`src/rtl/regfile_wb_buffer_pkg.sv`:
```
// Widths shared by the regfile and the writeback buffer that feeds it.
package regfile_wb_buffer_pkg;

    localparam int RF_DATA_WIDTH    = 16;
    localparam int RF_REGADDR_WIDTH = 3;
    localparam int RF_NUM_REGS      = 1 << RF_REGADDR_WIDTH;

endpackage

```
`src/rtl/wb_fwd_match.sv`:
```
// Youngest-match search of one lookup address over the queued writebacks.
module wb_fwd_match #(
    parameter int DEPTH         = 4,
    parameter int DATA_WIDTH    = 16,
    parameter int REGADDR_WIDTH = 3,
    parameter int PTR_W         = $clog2(DEPTH)
) (
    input  logic [REGADDR_WIDTH-1:0]             i_addr,
    input  logic [PTR_W-1:0]                     i_head,
    input  logic [DEPTH-1:0]                     i_vld,
    input  logic [DEPTH-1:0][REGADDR_WIDTH-1:0]  i_reg,
    input  logic [DEPTH-1:0][DATA_WIDTH-1:0]     i_data,
    output logic                                 o_hit,
    output logic [DATA_WIDTH-1:0]                o_data
);

    logic [PTR_W-1:0] w_idx;

    // Walk oldest to youngest starting at head; valid entries are contiguous
    // from head, so the last match seen is the youngest one.
    always_comb begin
        o_hit  = 1'b0;
        o_data = '0;
        w_idx  = '0;
        for (int k = 0; k < DEPTH; k++) begin
            w_idx = i_head + PTR_W'(k);
            if (i_vld[w_idx] && (i_reg[w_idx] == i_addr)) begin
                o_hit  = 1'b1;
                o_data = i_data[w_idx];
            end
        end
    end

endmodule

```
`src/rtl/regfile_wb_buffer.sv`:
```
// In-order writeback FIFO in front of the regfile write port, with
// forwarding of queued-but-not-yet-written values to two read ports.
module regfile_wb_buffer
    import regfile_wb_buffer_pkg::*;
#(
    parameter int DATA_WIDTH    = RF_DATA_WIDTH,
    parameter int REGADDR_WIDTH = RF_REGADDR_WIDTH,
    parameter int DEPTH         = 4,
    localparam int PTR_W        = $clog2(DEPTH),
    localparam int CNT_W        = PTR_W + 1
) (
    input  logic                     clk,
    input  logic                     reset,
    input  logic                     in_valid,
    output logic                     in_ready,
    input  logic [REGADDR_WIDTH-1:0] in_reg,
    input  logic [DATA_WIDTH-1:0]    in_data,
    input  logic                     wb_stall,
    output logic                     reg_write,
    output logic [REGADDR_WIDTH-1:0] write_reg,
    output logic [DATA_WIDTH-1:0]    write_data,
    input  logic [REGADDR_WIDTH-1:0] fwd_reg1,
    input  logic [REGADDR_WIDTH-1:0] fwd_reg2,
    output logic                     fwd_hit1,
    output logic [DATA_WIDTH-1:0]    fwd_data1,
    output logic                     fwd_hit2,
    output logic [DATA_WIDTH-1:0]    fwd_data2,
    output logic [CNT_W-1:0]         count,
    output logic                     empty
);

    logic [DEPTH-1:0][REGADDR_WIDTH-1:0] r_reg;
    logic [DEPTH-1:0][DATA_WIDTH-1:0]    r_data;
    logic [DEPTH-1:0]                    r_vld;
    logic [PTR_W-1:0]                    r_head;
    logic [PTR_W-1:0]                    r_tail;
    logic [CNT_W-1:0]                    r_count;

    logic w_push;
    logic w_pop;

    // Ready depends only on registered occupancy: a pop in the same cycle
    // does not open a slot for a push-through.
    assign in_ready = (r_count != CNT_W'(DEPTH));
    assign empty    = (r_count == '0);
    assign count    = r_count;

    // Reset suppresses the write strobe so a reset edge never lets a queued
    // entry slip into the regfile while the queue is being discarded.
    assign reg_write  = !empty && !wb_stall && !reset;
    assign write_reg  = empty ? '0 : r_reg[r_head];
    assign write_data = empty ? '0 : r_data[r_head];

    assign w_push = in_valid && in_ready;
    assign w_pop  = reg_write;

    // FIFO pointers, occupancy and entry valid bits; payload written on push.
    always_ff @(posedge clk) begin
        if (reset) begin
            r_head  <= '0;
            r_tail  <= '0;
            r_count <= '0;
            r_vld   <= '0;
        end else begin
            if (w_push) begin
                r_reg[r_tail]  <= in_reg;
                r_data[r_tail] <= in_data;
                r_vld[r_tail]  <= 1'b1;
                r_tail         <= r_tail + 1'b1;
            end
            if (w_pop) begin
                r_vld[r_head] <= 1'b0;
                r_head        <= r_head + 1'b1;
            end
            case ({w_push, w_pop})
                2'b10:   r_count <= r_count + 1'b1;
                2'b01:   r_count <= r_count - 1'b1;
                default: r_count <= r_count;
            endcase
        end
    end

    // The head entry being popped still forwards: the regfile only takes it
    // at the edge. An incoming push is not visible until it is stored.
    wb_fwd_match #(
        .DEPTH         (DEPTH),
        .DATA_WIDTH    (DATA_WIDTH),
        .REGADDR_WIDTH (REGADDR_WIDTH),
        .PTR_W         (PTR_W)
    ) u_fwd1 (
        .i_addr (fwd_reg1),
        .i_head (r_head),
        .i_vld  (r_vld),
        .i_reg  (r_reg),
        .i_data (r_data),
        .o_hit  (fwd_hit1),
        .o_data (fwd_data1)
    );

    wb_fwd_match #(
        .DEPTH         (DEPTH),
        .DATA_WIDTH    (DATA_WIDTH),
        .REGADDR_WIDTH (REGADDR_WIDTH),
        .PTR_W         (PTR_W)
    ) u_fwd2 (
        .i_addr (fwd_reg2),
        .i_head (r_head),
        .i_vld  (r_vld),
        .i_reg  (r_reg),
        .i_data (r_data),
        .o_hit  (fwd_hit2),
        .o_data (fwd_data2)
    );

endmodule
```
`config.mk`:
```
export PLATFORM = ihp-sg13g2
export DESIGN_NAME = regfile_wb_buffer
export DESIGN_NICKNAME = d
export VERILOG_FILES = /design/src/rtl/regfile_wb_buffer_pkg.sv /design/src/rtl/wb_fwd_match.sv /design/src/rtl/regfile_wb_buffer.sv
export SDC_FILE = /design/constraint.sdc
export NUM_CORES = 1
export LEC_CHECK = 0
export ABC_AREA = 1
export CAP_MARGIN = 15
export CORE_ASPECT_RATIO = 0.9
export CORE_UTILIZATION = 55
export CTS_CLUSTER_SIZE = 5
export DETAILED_ROUTE_END_ITERATION = 8
export DONT_BUFFER_PORTS = 1
export PLACE_DENSITY = 0.7
export RECOVER_POWER = 100
export SYNTH_ARGS = -nofsm -noshare
export SYNTH_HDL_FRONTEND = slang
export SYNTH_HIERARCHICAL = 1
export SYNTH_SLANG_ARGS = --single-unit
```
`constraint.sdc`:
```
create_clock -name clk -period 2 [get_ports clk]
set_clock_uncertainty 0.05 [all_clocks]
set_input_delay 0.1 -clock clk [delete_from_list [all_inputs] [get_ports clk]]
set_output_delay 0.1 -clock clk [all_outputs]
set_load 0.02 [all_outputs]
```
==> results of run 1 <==
[report_power, final]
part           total (mW)  switching [mW]  internal [mW]
clock                1.76           0.549           1.21
combinational        4.46            2.67           1.79
sequential           3.81           0.729           3.08
total                10.0            3.95           6.08
[worst max-delay path: stages, from the launching register on]
cell and delay, ps:
sg13g2_dfrbpq_2 260, sg13g2_buf_8 110, sg13g2_xor2_1 140, sg13g2_buf_8 120
sg13g2_buf_1 70, sg13g2_nand2_2 50, sg13g2_nand3_1 60, sg13g2_nand2_2 50
sg13g2_nor2b_2 110, sg13g2_inv_4 40, sg13g2_nor2_2 100, sg13g2_buf_8 120
sg13g2_buf_1 80, sg13g2_nor2_2 40, sg13g2_nor2_2 50, sg13g2_nor2b_1 50
sg13g2_nor2b_2 120
[what timing repair did]
| action | CTS | global route |
|---|---|---|
| pin swaps | 12 | 53 |
| setup buffers | 17 | 25 |
| cloned | 0 | 0 |
| endpoints found under the hold margin | 87 | 0 |
| hold buffers | 21 | 0 |
| resized for setup | 68 | 171 |
| setup endpoints to repair | 34 | 34 |
[routing by layer]
metal,track usage,up-vias,wire [um]
Metal1,-,5918,-
Metal2,0.255,5059,19800
Metal3,0.232,366,22800
Metal4,0.0000959,8,2020
Metal5,0.000596,-,153
[cells in the mapped netlist, types with 21 or more instances]
master / count / area [um2]
sg13g2_nor2b_1: 44 / 399
sg13g2_nor2_1: 154 / 1120
sg13g2_a22oi_1: 38 / 412
sg13g2_nand2b_1: 98 / 889
sg13g2_nand2_1: 367 / 2660
sg13g2_nor2b_2: 28 / 356
sg13g2_nor3_1: 67 / 608
sg13g2_buf_2: 21 / 191
sg13g2_nor2_2: 43 / 468
sg13g2_o21ai_1: 260 / 2360
sg13g2_inv_1: 86 / 468
sg13g2_a21oi_1: 97 / 880
sg13g2_buf_1: 71 / 515
sg13g2_dfrbpq_1: 87 / 4260
sg13g2_nand3_1: 116 / 1050
[placed cells by master (no fill, tap or decap)]
master,instances
sg13g2_nor2b_1,33
sg13g2_buf_8,41
sg13g2_buf_1,130
sg13g2_inv_1,95
sg13g2_xor2_1,3
sg13g2_or2_2,2
sg13g2_nand3_1,116
sg13g2_buf_16,19
sg13g2_nand2_2,25
sg13g2_nor3_1,42
sg13g2_and2_1,1
sg13g2_a22oi_1,38
sg13g2_mux2_1,2
sg13g2_nand2b_1,98
sg13g2_nand2_1,352
sg13g2_inv_2,1
sg13g2_nor2b_2,39
sg13g2_a21oi_1,93
sg13g2_inv_4,4
sg13g2_buf_2,66
sg13g2_tiehi,87
sg13g2_dfrbpq_1,85
sg13g2_nor2_1,136
sg13g2_nand3b_1,2
sg13g2_nor3_2,25
sg13g2_a21oi_2,5
sg13g2_and2_2,1
sg13g2_xnor2_1,11
sg13g2_o21ai_1,260
sg13g2_or2_1,2
sg13g2_dfrbpq_2,2
sg13g2_nor2_2,61
sg13g2_dlygate4sd3_1,21
sg13g2_buf_4,18
[area by class of cell]
cell class                      instances  area (um2)
Clock buffer                           17         749
Clock inverter                          9        49.0
Fill cell                            1749       10100
Inverter                               91         519
Multi-Input combinational cell       1347       12000
Sequential cell                        87        4270
Tie cell                               87         631
Timing Repair Buffer                  278        3230
[worst max path at each step]
stage | from | to | slack (ps)
floorplan | r_head[0] | fwd_data1[10] | 330
global placement | r_head[0] | fwd_data1[7] | 120
detailed placement | r_head[0] | fwd_data2[14] | 80
CTS | r_head[0] | fwd_data2[14] | -2
global route | r_head[0] | fwd_data1[6] | -140
finish | r_head[0] | fwd_data1[6] | -10
[logic make-up after synthesis]
kind of cell / Yosys count
compound gates: 396
xor+xnor: 14
buf+inv: 218
flops: 87
mux: 2
other cells: 1
simple gates: 935
[through the flow]
stage	cell area [um2]	instances	power (mW)	setup WS, ps	hold WS (ps)
after detailed placement	18800	1827	7.67	76.5	110
after CTS	20300	1891	9.59	-2.48	28.6
after global routing	21500	1916	10.6	-142	101
final	21500	1916	10.0	-12.2	62.4
after global placement	18800	1827	7.55	125	108
after floorplan	18500	1739	6.58	333	197
==> flow_summary.html, run 1 <==
<table>
<tr><th>Metric</th><th>Value</th></tr>
<tr><th colspan="2">Setup path</th></tr>
<tr><td>Slack of the worst reg-to-reg path</td><td>230 ps</td></tr>
<tr><td>Startpoint of the worst-slack reg-to-reg timing path</td><td>count[0]</td></tr>
<tr><td>Capturing point of the worst reg2reg path</td><td>r_data[26]</td></tr>
<tr><td>Arrival time reported for the critical path endpoint</td><td>1860 ps</td></tr>
<tr><td>Startpoint type of the worst setup path</td><td>register</td></tr>
<tr><td>Worst path required time</td><td>1850 ps</td></tr>
<tr><td>Path depth of the worst reg2reg path</td><td>7</td></tr>
<tr><td>Type of element capturing the critical path</td><td>output port</td></tr>
<tr><td>Crit Path Category</td><td>register to output port</td></tr>
<tr><td>Worst Path Max Fanout</td><td>7</td></tr>
<tr><th colspan="2">Worst hold path</th></tr>
<tr><td>Hold path start</td><td>in_valid</td></tr>
<tr><td>Min-Delay Path Depth</td><td>6</td></tr>
<tr><td>Terminating pin of the worst hold path</td><td>count[1]</td></tr>
<tr><td>Type of the most critical hold path</td><td>input port to register</td></tr>
<tr><th colspan="2">Timing</th></tr>
<tr><td>Max Transition Viols Final</td><td>0</td></tr>
<tr><td>Setup_tns</td><td>-32.0 ps</td></tr>
<tr><td># setup viols final</td><td>4</td></tr>
<tr><td>RSZ-0062 raised after global routing</td><td>true</td></tr>
<tr><td>Number of max-fanout violations in the final report</td><td>1</td></tr>
<tr><td>Highest achievable clock rate</td><td>0.497 GHz</td></tr>
<tr><td>Clock period minus final worst setup slack</td><td>2010 ps</td></tr>
<tr><td>Number of failing hold endpoints at the final stage</td><td>0</td></tr>
<tr><td>Remaining max-slew budget at the tightest pin</td><td>0.852</td></tr>
<tr><td>PnR worst setup slack</td><td>-12.2 ps</td></tr>
<tr><td>Final clock period utilization by the worst path</td><td>1.01</td></tr>
<tr><td>Slew at the pin with the worst max-slew slack</td><td>372 ps</td></tr>
<tr><th colspan="2">Floorplanning</th></tr>
<tr><td>Taps Inserted</td><td>0</td></tr>
<tr><td>Site Rows</td><td>44</td></tr>
<tr><td>Initial Utilization</td><td>0.567</td></tr>
<tr><td>Top-Level Pins</td><td>88</td></tr>
<tr><td>Floorplan core area</td><td>0.0315 mm2</td></tr>
<tr><td>Die height</td><td>206 um</td></tr>
<tr><td>Full die area</td><td>0.0464 mm2</td></tr>
<tr><td>Floorplan die width</td><td>225 um</td></tr>
<tr><th colspan="2">Route</th></tr>
<tr><td>Number of DRC violations after detailed routing</td><td>0</td></tr>
<tr><td>Initial DRT Pass Iterations</td><td>5</td></tr>
<tr><td>Routed vias</td><td>11400</td></tr>
<tr><td>Starting DRT DRC Count</td><td>730</td></tr>
<tr><td>Routed length per placed instance</td><td>23.4 um</td></tr>
<tr><td>WL final</td><td>44800 um</td></tr>
<tr><td>Number of routed nets with antenna violations</td><td>0</td></tr>
<tr><td>Vias per std cell</td><td>5.92</td></tr>
<tr><th colspan="2">Place</th></tr>
<tr><td>Port-buffer cells</td><td>0</td></tr>
<tr><td>Detailed placement HPWL</td><td>35700 um</td></tr>
<tr><td>Routability cong.</td><td>0.505</td></tr>
<tr><th colspan="2">Flow run</th></tr>
<tr><td>Max_cap viols</td><td>0</td></tr>
<tr><th colspan="2">Global route</th></tr>
<tr><td>Vias in the first global route</td><td>10600</td></tr>
<tr><td>First-pass GRT wire length</td><td>66800 um</td></tr>
<tr><td>Pin count of the biggest net entering global routing</td><td>17</td></tr>
<tr><td>Overall Global Routing Usage</td><td>0.122</td></tr>
<tr><td>Initial antenna violation count</td><td>0</td></tr>
<tr><td>Overflow after GRT</td><td>0</td></tr>
<tr><th colspan="2">Status</th></tr>
<tr><td>Outcome</td><td>finished with violations</td></tr>
<tr><td>Violations in the final reports</td><td>fanout limit, setup timing</td></tr>
<tr><th colspan="2">Clock tree</th></tr>
<tr><td>Root cell of the clock tree</td><td>sg13g2_buf_8</td></tr>
<tr><td>Clock tree from TritonCTS</td><td>done</td></tr>
<tr><td>Total number of H-tree levels</td><td>4</td></tr>
<tr><td>Largest buffer count on any clock path</td><td>2</td></tr>
<tr><td>Clock Sink Count</td><td>87</td></tr>
<tr><td>TritonCTS Buffers</td><td>17</td></tr>
<tr><td>Clock slew at the register clock pins of the worst setup and hold paths</td><td>30 ps</td></tr>
<tr><td>Later-pin clock latency in the skew report</td><td>290 ps</td></tr>
<tr><th colspan="2">Logic synthesis</th></tr>
<tr><td>Synth cell types</td><td>29</td></tr>
<tr><td>Simple-gate share of the synthesized area</td><td>0.433</td></tr>
<tr><td>Register area share after synthesis</td><td>0.238</td></tr>
<tr><td>Compound-gate portion of the synthesized area</td><td>0.205</td></tr>
<tr><td>Warning count from the yosys run</td><td>5</td></tr>
<tr><td>Largest family of logic cells by synthesized area</td><td>simple AND/OR/NAND/NOR gates</td></tr>
<tr><td>Post-Syn Area</td><td>0.0179 mm2</td></tr>
<tr><td>Most used flip-flop cell after synthesis</td><td>sg13g2_dfrbpq_1</td></tr>
<tr><td>Gate count after technology mapping</td><td>1653</td></tr>
<tr><td>Synth Area per Inst</td><td>10.8 um2</td></tr>
<tr><td>Post-synthesis mux area share</td><td>0.00203</td></tr>
<tr><td>Register bit count reported by yosys</td><td>87</td></tr>
<tr><td>Share of the synthesized netlist area taken by xor and xnor gates</td><td>0.0114</td></tr>
<tr><th colspan="2">Cells and area</th></tr>
<tr><td>Flip-flop count of the largest register, all copies and words added</td><td>64</td></tr>
<tr><td>Inserted Diodes</td><td>0</td></tr>
<tr><td>Layout area overhead</td><td>20.0%</td></tr>
<tr><td>Share of layout cells above drive strength 1</td><td>0.161</td></tr>
<tr><td>Post-route core utilization</td><td>0.680</td></tr>
<tr><td>Post-layout nets</td><td>1938</td></tr>
<tr><th colspan="2">Pwr</th></tr>
<tr><td>Static leakage</td><td>748 nW</td></tr>
<tr><td>Power Density</td><td>467 mW/mm2</td></tr>
<tr><td>VDD IR max</td><td>13.5 mV</td></tr>
</table>
(Power assumes the default switching activity.)
==> run 2, diff against run 1 <==
Settings changed: CORE_UTILIZATION 55 to 60, PLACE_DENSITY 0.7 to 0.75.
==> run 2 against run 1 <==
Compared with the run above:
- the run still ends with fanout limit, setup timing unresolved
- sequential share of layout area is 0.24 points lower
- worst hold slack better by 74 ps
- die area is 7.0% lower
- total power is 1.9% higher
- worst setup slack worse by 48 ps
- wire length is 3.9% higher
- critical path type unchanged
==> flow_summary.html, run 2 (synthesis results as in run 1) <==
<table>
<tr><th>Metric</th><th>Value</th></tr>
<tr><th colspan="2">Cells and area</th></tr>
<tr><td>Highest-count cells in the layout ignoring fill and taps</td><td>sg13g2_nand2_1 (342), sg13g2_o21ai_1 (260), sg13g2_nor2_1 (134), sg13g2_buf_1 (134), sg13g2_nand3_1 (116)</td></tr>
<tr><td>Inserted Diodes</td><td>0</td></tr>
<tr><td>Final Cell Area</td><td>0.0217 mm2</td></tr>
<tr><td>Non-filler cells, final</td><td>1918</td></tr>
<tr><td>Share of layout cells above drive strength 1</td><td>0.184</td></tr>
<tr><td>Layout area overhead</td><td>21.5%</td></tr>
<tr><td>Flip-flop count of the largest register, all copies and words added</td><td>64</td></tr>
<tr><td>Post-layout nets</td><td>1940</td></tr>
<tr><td>Most common cell after layout, fill and taps aside</td><td>sg13g2_nand2_1</td></tr>
<tr><th colspan="2">Floorplanning</th></tr>
<tr><td>Full die area</td><td>0.0431 mm2</td></tr>
<tr><td>Top-Level Pins</td><td>88</td></tr>
<tr><td>Initial Utilization</td><td>0.621</td></tr>
<tr><td>Die height</td><td>199 um</td></tr>
<tr><td>Floorplan core area</td><td>0.0288 mm2</td></tr>
<tr><td>Taps Inserted</td><td>0</td></tr>
<tr><td>Site Rows</td><td>42</td></tr>
<tr><td>Floorplan die width</td><td>217 um</td></tr>
<tr><th colspan="2">Timing</th></tr>
<tr><td>Clock period minus final worst setup slack</td><td>2060 ps</td></tr>
<tr><td>Max Transition Viols Final</td><td>0</td></tr>
<tr><td>Number of max-fanout violations in the final report</td><td>1</td></tr>
<tr><td>Number of failing hold endpoints at the final stage</td><td>0</td></tr>
<tr><td># setup viols final</td><td>12</td></tr>
<tr><td>Minimum hold slack</td><td>136 ps</td></tr>
<tr><td>Final clock period utilization by the worst path</td><td>1.03</td></tr>
<tr><td>Slew at the pin with the worst max-slew slack</td><td>424 ps</td></tr>
<tr><td>Highest achievable clock rate</td><td>0.485 GHz</td></tr>
<tr><td>RSZ-0062 raised after global routing</td><td>true</td></tr>
<tr><td>Setup_tns</td><td>-247 ps</td></tr>
<tr><td>PnR worst setup slack</td><td>-60.5 ps</td></tr>
<tr><td>Remaining max-slew budget at the tightest pin</td><td>0.831</td></tr>
<tr><th colspan="2">Pwr</th></tr>
<tr><td>VDD IR max</td><td>8.61 mV</td></tr>
<tr><td>Static leakage</td><td>579 nW</td></tr>
<tr><td>Power Density</td><td>470 mW/mm2</td></tr>
<tr><th colspan="2">Setup path</th></tr>
<tr><td>Crit Path Category</td><td>register to output port</td></tr>
<tr><td>Cell-by-cell listing of the critical path</td><td>buf_1 &gt; xor2_1 &gt; buf_1 &gt; nand2_1 &gt; nand3_1 &gt; nor2b_2 &gt; inv_4 &gt; nor2_2 &gt; buf_2 &gt; nor2_1 &gt; nor2_1 &gt; nor2b_1 &gt; nor2b_1 &gt; buf_2</td></tr>
<tr><td>Largest stage delay on the critical path</td><td>250 ps</td></tr>
<tr><td>Worst Path Max Fanout</td><td>6</td></tr>
<tr><td>Cell type of the slowest stage on the worst timing path</td><td>sg13g2_dfrbpq_2</td></tr>
<tr><td>Startpoint type of the worst setup path</td><td>register</td></tr>
<tr><td>Arrival time reported for the critical path endpoint</td><td>1910 ps</td></tr>
<tr><td>Type of element capturing the critical path</td><td>output port</td></tr>
<tr><td>Path depth of the worst reg2reg path</td><td>6</td></tr>
<tr><td>Worst path required time</td><td>1850 ps</td></tr>
<tr><th colspan="2">Global route</th></tr>
<tr><td>Overall Global Routing Usage</td><td>0.132</td></tr>
<tr><td>Initial antenna violation count</td><td>0</td></tr>
<tr><td>Pin count of the biggest net entering global routing</td><td>17</td></tr>
<tr><td>Vias in the first global route</td><td>10600</td></tr>
<tr><td>Overflow after GRT</td><td>0</td></tr>
<tr><td>First-pass GRT wire length</td><td>67400 um</td></tr>
<tr><th colspan="2">Place</th></tr>
<tr><td>Port-buffer cells</td><td>0</td></tr>
<tr><td>Post-Place Setup Slack</td><td>74.3 ps</td></tr>
<tr><td>Detailed placement HPWL</td><td>35700 um</td></tr>
<tr><td>Dpl cell area</td><td>0.0187 mm2</td></tr>
<tr><td>Routability cong.</td><td>0.513</td></tr>
<tr><td>Post-Place Cells</td><td>1818</td></tr>
<tr><th colspan="2">Status</th></tr>
<tr><td>Violations in the final reports</td><td>fanout limit, setup timing</td></tr>
<tr><td>Outcome</td><td>finished with violations</td></tr>
<tr><th colspan="2">Clock tree</th></tr>
<tr><td>TritonCTS Buffers</td><td>17</td></tr>
<tr><td>Largest buffer count on any clock path</td><td>2</td></tr>
<tr><td>Root cell of the clock tree</td><td>sg13g2_buf_8</td></tr>
<tr><td>Clock Sink Count</td><td>87</td></tr>
<tr><td>Clock tree from TritonCTS</td><td>done</td></tr>
<tr><td>Later-pin clock latency in the skew report</td><td>300 ps</td></tr>
<tr><td>Total number of H-tree levels</td><td>4</td></tr>
<tr><td>Clock slew at the register clock pins of the worst setup and hold paths</td><td>30 ps</td></tr>
<tr><th colspan="2">Route</th></tr>
<tr><td>Initial DRT Pass Iterations</td><td>5</td></tr>
<tr><td>Number of routed nets with antenna violations</td><td>0</td></tr>
<tr><td>WL final</td><td>46600 um</td></tr>
<tr><td>Starting DRT DRC Count</td><td>970</td></tr>
<tr><td>Routed length per placed instance</td><td>24.3 um</td></tr>
<tr><td>Number of DRC violations after detailed routing</td><td>0</td></tr>
<tr><td>Routed vias</td><td>11800</td></tr>
<tr><td>Vias per std cell</td><td>6.14</td></tr>
<tr><th colspan="2">Worst hold path</th></tr>
<tr><td>Type of the most critical hold path</td><td>input port to register</td></tr>
<tr><td>Min-Delay Path Depth</td><td>5</td></tr>
<tr><th colspan="2">Flow run</th></tr>
<tr><td>Max_cap viols</td><td>0</td></tr>
</table>
## run 2: cell count changes in the layout (fill, tap and decap cells not counted), sizes merged
cell,before,now
buf,274,276
## run 2: routing by layer
layer | vias up | track usage | wire, um
Metal1 | 5936 | - | -
Metal2 | 5242 | 0.286 | 20500
Metal3 | 565 | 0.242 | 22700
Metal4 | 25 | 0.00166 | 3000
Metal5 | - | 0.00280 | 370
## run 2: power by group
part	switching [mW]	internal (mW)
Combinational	2.81	1.82
Clock	0.556	1.21
Sequential	0.742	3.08
## run 2: final timing paths
check	startpoint	end	slack, ps
max	r_head[0]	fwd_data1[1]	-60
min	wb_stall	count[1]	140
max reg2reg	count[0]	r_reg[4]	240
min reg2reg	r_data[63]	r_data[63]	280
## run 2: timing repair
item,in CTS,in global routing
gates resized for setup,59,233
hold endpoints to repair,87,0
hold buffers,21,0
pin swaps,5,44
gates cloned,0,0
setup endpoints to repair,49,49
setup buffers,9,45
## run 2: layout make-up
cell class | count | area, um2
inverter | 91 | 530
timing repair buffer | 280 | 3260
clock buffer | 17 | 749
fill | 1451 | 7080
multi-input combinational | 1347 | 12200
sequential | 87 | 4270
clock inverter | 9 | 49.0
tie | 87 | 631
## run 2: through the flow
| step | utilization | power, mW |
|---|---|---|
| after floorplan | - | 6.58 |
| after global placement | 0.649 | 7.54 |
| after detailed placement | 0.649 | 7.68 |
| after CTS | 0.698 | 9.57 |
| after global routing | 0.754 | 10.8 |
| final | 0.754 | 10.2 |
## run 2: critical path, delay by kind of cell (launching register included)
family / cells / cell delay [ps]
simple gates: 8 / 660
xor+xnor: 1 / 200
buf+inv: 5 / 500
flops: 1 / 250
==> run 3, diff against run 2 <==
Settings changed: CORE_UTILIZATION 60 to 45, PLACE_DENSITY 0.75 to not set, TNS_END_PERCENT set to 1.
==> run 3 against run 2 <==
Compared with the run above:
- the run still ends with fanout limit, setup timing unresolved
- fmax rose by 1.3%
- non-clock buffer count fell by 22
- clock power barely moved
- final cell count fell by 1.1%
- register-to-register slack improved by 60 ps
- worst setup slack improved by 27 ps
- global-route usage fell by 2.9 points
- worst hold slack got worse by 14 ps
- first-iteration DRC count fell by 43%
==> flow_summary.html, run 3 (synthesis results as in run 1) <==
<table>
<tr><th>Metric</th><th>Value</th></tr>
<tr><th colspan="2">Timing</th></tr>
<tr><td>Slew at the pin with the worst max-slew slack</td><td>386 ps</td></tr>
<tr><td>Clock period minus final worst setup slack</td><td>2030 ps</td></tr>
<tr><td>Final clock period utilization by the worst path</td><td>1.02</td></tr>
<tr><td>Max Transition Viols Final</td><td>0</td></tr>
<tr><td>RSZ-0062 raised after global routing</td><td>true</td></tr>
<tr><td>Minimum hold slack</td><td>122 ps</td></tr>
<tr><td>Number of failing hold endpoints at the final stage</td><td>0</td></tr>
<tr><td>Remaining max-slew budget at the tightest pin</td><td>0.846</td></tr>
<tr><td>Number of max-fanout violations in the final report</td><td>1</td></tr>
<tr><td>PnR worst setup slack</td><td>-33.7 ps</td></tr>
<tr><td># setup viols final</td><td>6</td></tr>
<tr><td>Highest achievable clock rate</td><td>0.492 GHz</td></tr>
<tr><td>Setup_tns</td><td>-69.1 ps</td></tr>
<tr><th colspan="2">Route</th></tr>
<tr><td>Routed vias</td><td>11000</td></tr>
<tr><td>WL final</td><td>44400 um</td></tr>
<tr><td>Routed length per placed instance</td><td>23.4 um</td></tr>
<tr><td>Vias per std cell</td><td>5.78</td></tr>
<tr><td>Number of routed nets with antenna violations</td><td>0</td></tr>
<tr><td>Number of DRC violations after detailed routing</td><td>0</td></tr>
<tr><td>Starting DRT DRC Count</td><td>550</td></tr>
<tr><td>Initial DRT Pass Iterations</td><td>4</td></tr>
<tr><th colspan="2">Status</th></tr>
<tr><td>Outcome</td><td>finished with violations</td></tr>
<tr><td>Violations in the final reports</td><td>fanout limit, setup timing</td></tr>
<tr><th colspan="2">Floorplanning</th></tr>
<tr><td>Top-Level Pins</td><td>88</td></tr>
<tr><td>Initial Utilization</td><td>0.460</td></tr>
<tr><td>Floorplan die width</td><td>245 um</td></tr>
<tr><td>Taps Inserted</td><td>0</td></tr>
<tr><td>Floorplan core area</td><td>0.0389 mm2</td></tr>
<tr><td>Die height</td><td>224 um</td></tr>
<tr><td>Full die area</td><td>0.0549 mm2</td></tr>
<tr><td>Site Rows</td><td>49</td></tr>
<tr><th colspan="2">Setup path</th></tr>
<tr><td>Worst Path Max Fanout</td><td>8</td></tr>
<tr><td>Capturing point of the worst reg2reg path</td><td>r_data[50]</td></tr>
<tr><td>Worst path required time</td><td>1850 ps</td></tr>
<tr><td>Type of element capturing the critical path</td><td>output port</td></tr>
<tr><td>Startpoint type of the worst setup path</td><td>register</td></tr>
<tr><td>Crit path capture</td><td>fwd_data2[12]</td></tr>
<tr><td>Startpoint of the worst setup timing path</td><td>r_head[0]</td></tr>
<tr><td>Startpoint of the worst-slack reg-to-reg timing path</td><td>count[0]</td></tr>
<tr><td>Path depth of the worst reg2reg path</td><td>6</td></tr>
<tr><td>Slack of the worst reg-to-reg path</td><td>300 ps</td></tr>
<tr><td>Arrival time reported for the critical path endpoint</td><td>1880 ps</td></tr>
<tr><td>Crit Path Category</td><td>register to output port</td></tr>
<tr><th colspan="2">Global route</th></tr>
<tr><td>Overall Global Routing Usage</td><td>0.103</td></tr>
<tr><td>Pin count of the biggest net entering global routing</td><td>17</td></tr>
<tr><td>Vias in the first global route</td><td>10600</td></tr>
<tr><td>Overflow after GRT</td><td>0</td></tr>
<tr><td>First-pass GRT wire length</td><td>67300 um</td></tr>
<tr><td>Initial antenna violation count</td><td>0</td></tr>
<tr><th colspan="2">Cells and area</th></tr>
<tr><td>Non-filler cells, final</td><td>1896</td></tr>
<tr><td>Share of layout cells above drive strength 1</td><td>0.136</td></tr>
<tr><td>Post-layout nets</td><td>1918</td></tr>
<tr><td>Final Cell Area</td><td>0.0209 mm2</td></tr>
<tr><td>Flip-flop count of the largest register, all copies and words added</td><td>64</td></tr>
<tr><td>Post-route core utilization</td><td>0.537</td></tr>
<tr><td>Inserted Diodes</td><td>0</td></tr>
<tr><td>Layout area overhead</td><td>16.6%</td></tr>
<tr><td>Most common cell after layout, fill and taps aside</td><td>sg13g2_nand2_1</td></tr>
<tr><td>Highest-count cells in the layout ignoring fill and taps</td><td>sg13g2_nand2_1 (360), sg13g2_o21ai_1 (260), sg13g2_nor2_1 (146)</td></tr>
<tr><th colspan="2">Pwr</th></tr>
<tr><td>VDD IR max</td><td>16.6 mV</td></tr>
<tr><td>Static leakage</td><td>1210 nW</td></tr>
<tr><td>Sum of internal, switching and leakage power</td><td>9.86 mW</td></tr>
<tr><td>Power Density</td><td>473 mW/mm2</td></tr>
<tr><th colspan="2">Clock tree</th></tr>
<tr><td>Total number of H-tree levels</td><td>4</td></tr>
<tr><td>Clock Sink Count</td><td>87</td></tr>
<tr><td>TritonCTS Buffers</td><td>17</td></tr>
<tr><td>Largest buffer count on any clock path</td><td>2</td></tr>
<tr><td>Later-pin clock latency in the skew report</td><td>300 ps</td></tr>
<tr><td>Clock slew at the register clock pins of the worst setup and hold paths</td><td>30 ps</td></tr>
<tr><td>Clock tree from TritonCTS</td><td>done</td></tr>
<tr><td>Root cell of the clock tree</td><td>sg13g2_buf_8</td></tr>
<tr><th colspan="2">Place</th></tr>
<tr><td>Dpl cell area</td><td>0.0189 mm2</td></tr>
<tr><td>Post-Place Cells</td><td>1823</td></tr>
<tr><td>Detailed placement HPWL</td><td>37100 um</td></tr>
<tr><td>Routability cong.</td><td>0.515</td></tr>
<tr><td>Post-Place Setup Slack</td><td>141 ps</td></tr>
<tr><td>Port-buffer cells</td><td>0</td></tr>
<tr><th colspan="2">Worst hold path</th></tr>
<tr><td>Type of the most critical hold path</td><td>input port to register</td></tr>
<tr><th colspan="2">Flow run</th></tr>
<tr><td>Max_cap viols</td><td>0</td></tr>
</table>
-- run 3: changes by cell type in the layout (fill, tap and decap cells not counted), sizes merged --
cell / before / now
buf: 276 / 254
-- run 3: how the worst min path moves through the flow --
stage / cells past startpoint / startpoint / to / slack (ps)
after floorplan: 2 / in_valid / r_tail[0] / 200
after global placement: 1 / reset / count[1] / 110
after detailed placement: 1 / reset / count[1] / 120
after CTS: 5 / wb_stall / count[1] / 110
after global routing: 5 / wb_stall / count[1] / 150
final: 5 / wb_stall / count[1] / 120
-- run 3: worst max-delay path, cell delays in order (launching register included) --
cell and delay (ps):
sg13g2_dfrbpq_2 200, sg13g2_buf_8 90, sg13g2_buf_8 80, sg13g2_buf_2 90, sg13g2_nand2_1 50, sg13g2_inv_2 40
sg13g2_nor2_2 60, sg13g2_nand2_1 60, sg13g2_o21ai_1 70, sg13g2_xnor2_1 120, sg13g2_nand2_1 100, sg13g2_nor2_2 110
sg13g2_buf_8 110, sg13g2_buf_2 90, sg13g2_buf_8 80, sg13g2_nand3_1 100, sg13g2_nor2b_2 140
-- run 3: what timing repair did --
item,CTS,global route
setup buffers,4,22
hold buffers,21,0
gates cloned,0,0
resized for setup,67,77
hold endpoints to repair,87,0
endpoints found under the setup margin,49,47
pin swaps,4,17
-- run 3: cell type report --
type | count | area, um2
Timing Repair Buffer | 258 | 2770
Tie cell | 87 | 631
Multi-Input combinational cell | 1347 | 11900
Sequential cell | 87 | 4270
Clock buffer | 17 | 749
Clock inverter | 9 | 49.0
Inverter | 91 | 521
Fill cell | 2436 | 18000
-- run 3: power breakdown --
group | total [mW] | switching [mW] | internal (mW)
sequential | 3.78 | 0.702 | 3.08
combinational | 4.32 | 2.62 | 1.70
clock | 1.76 | 0.550 | 1.21
-- run 3: per-layer routing --
layer / share of wire / track usage / wire, um / vias up
Metal5: 0.000045 / 0 / 2 / -
Metal4: 0.046 / 0.00861 / 2050 / 2
Metal1: - / - / - / 5891
Metal3: 0.50 / 0.189 / 22300 / 253
Metal2: 0.45 / 0.218 / 20000 / 4810
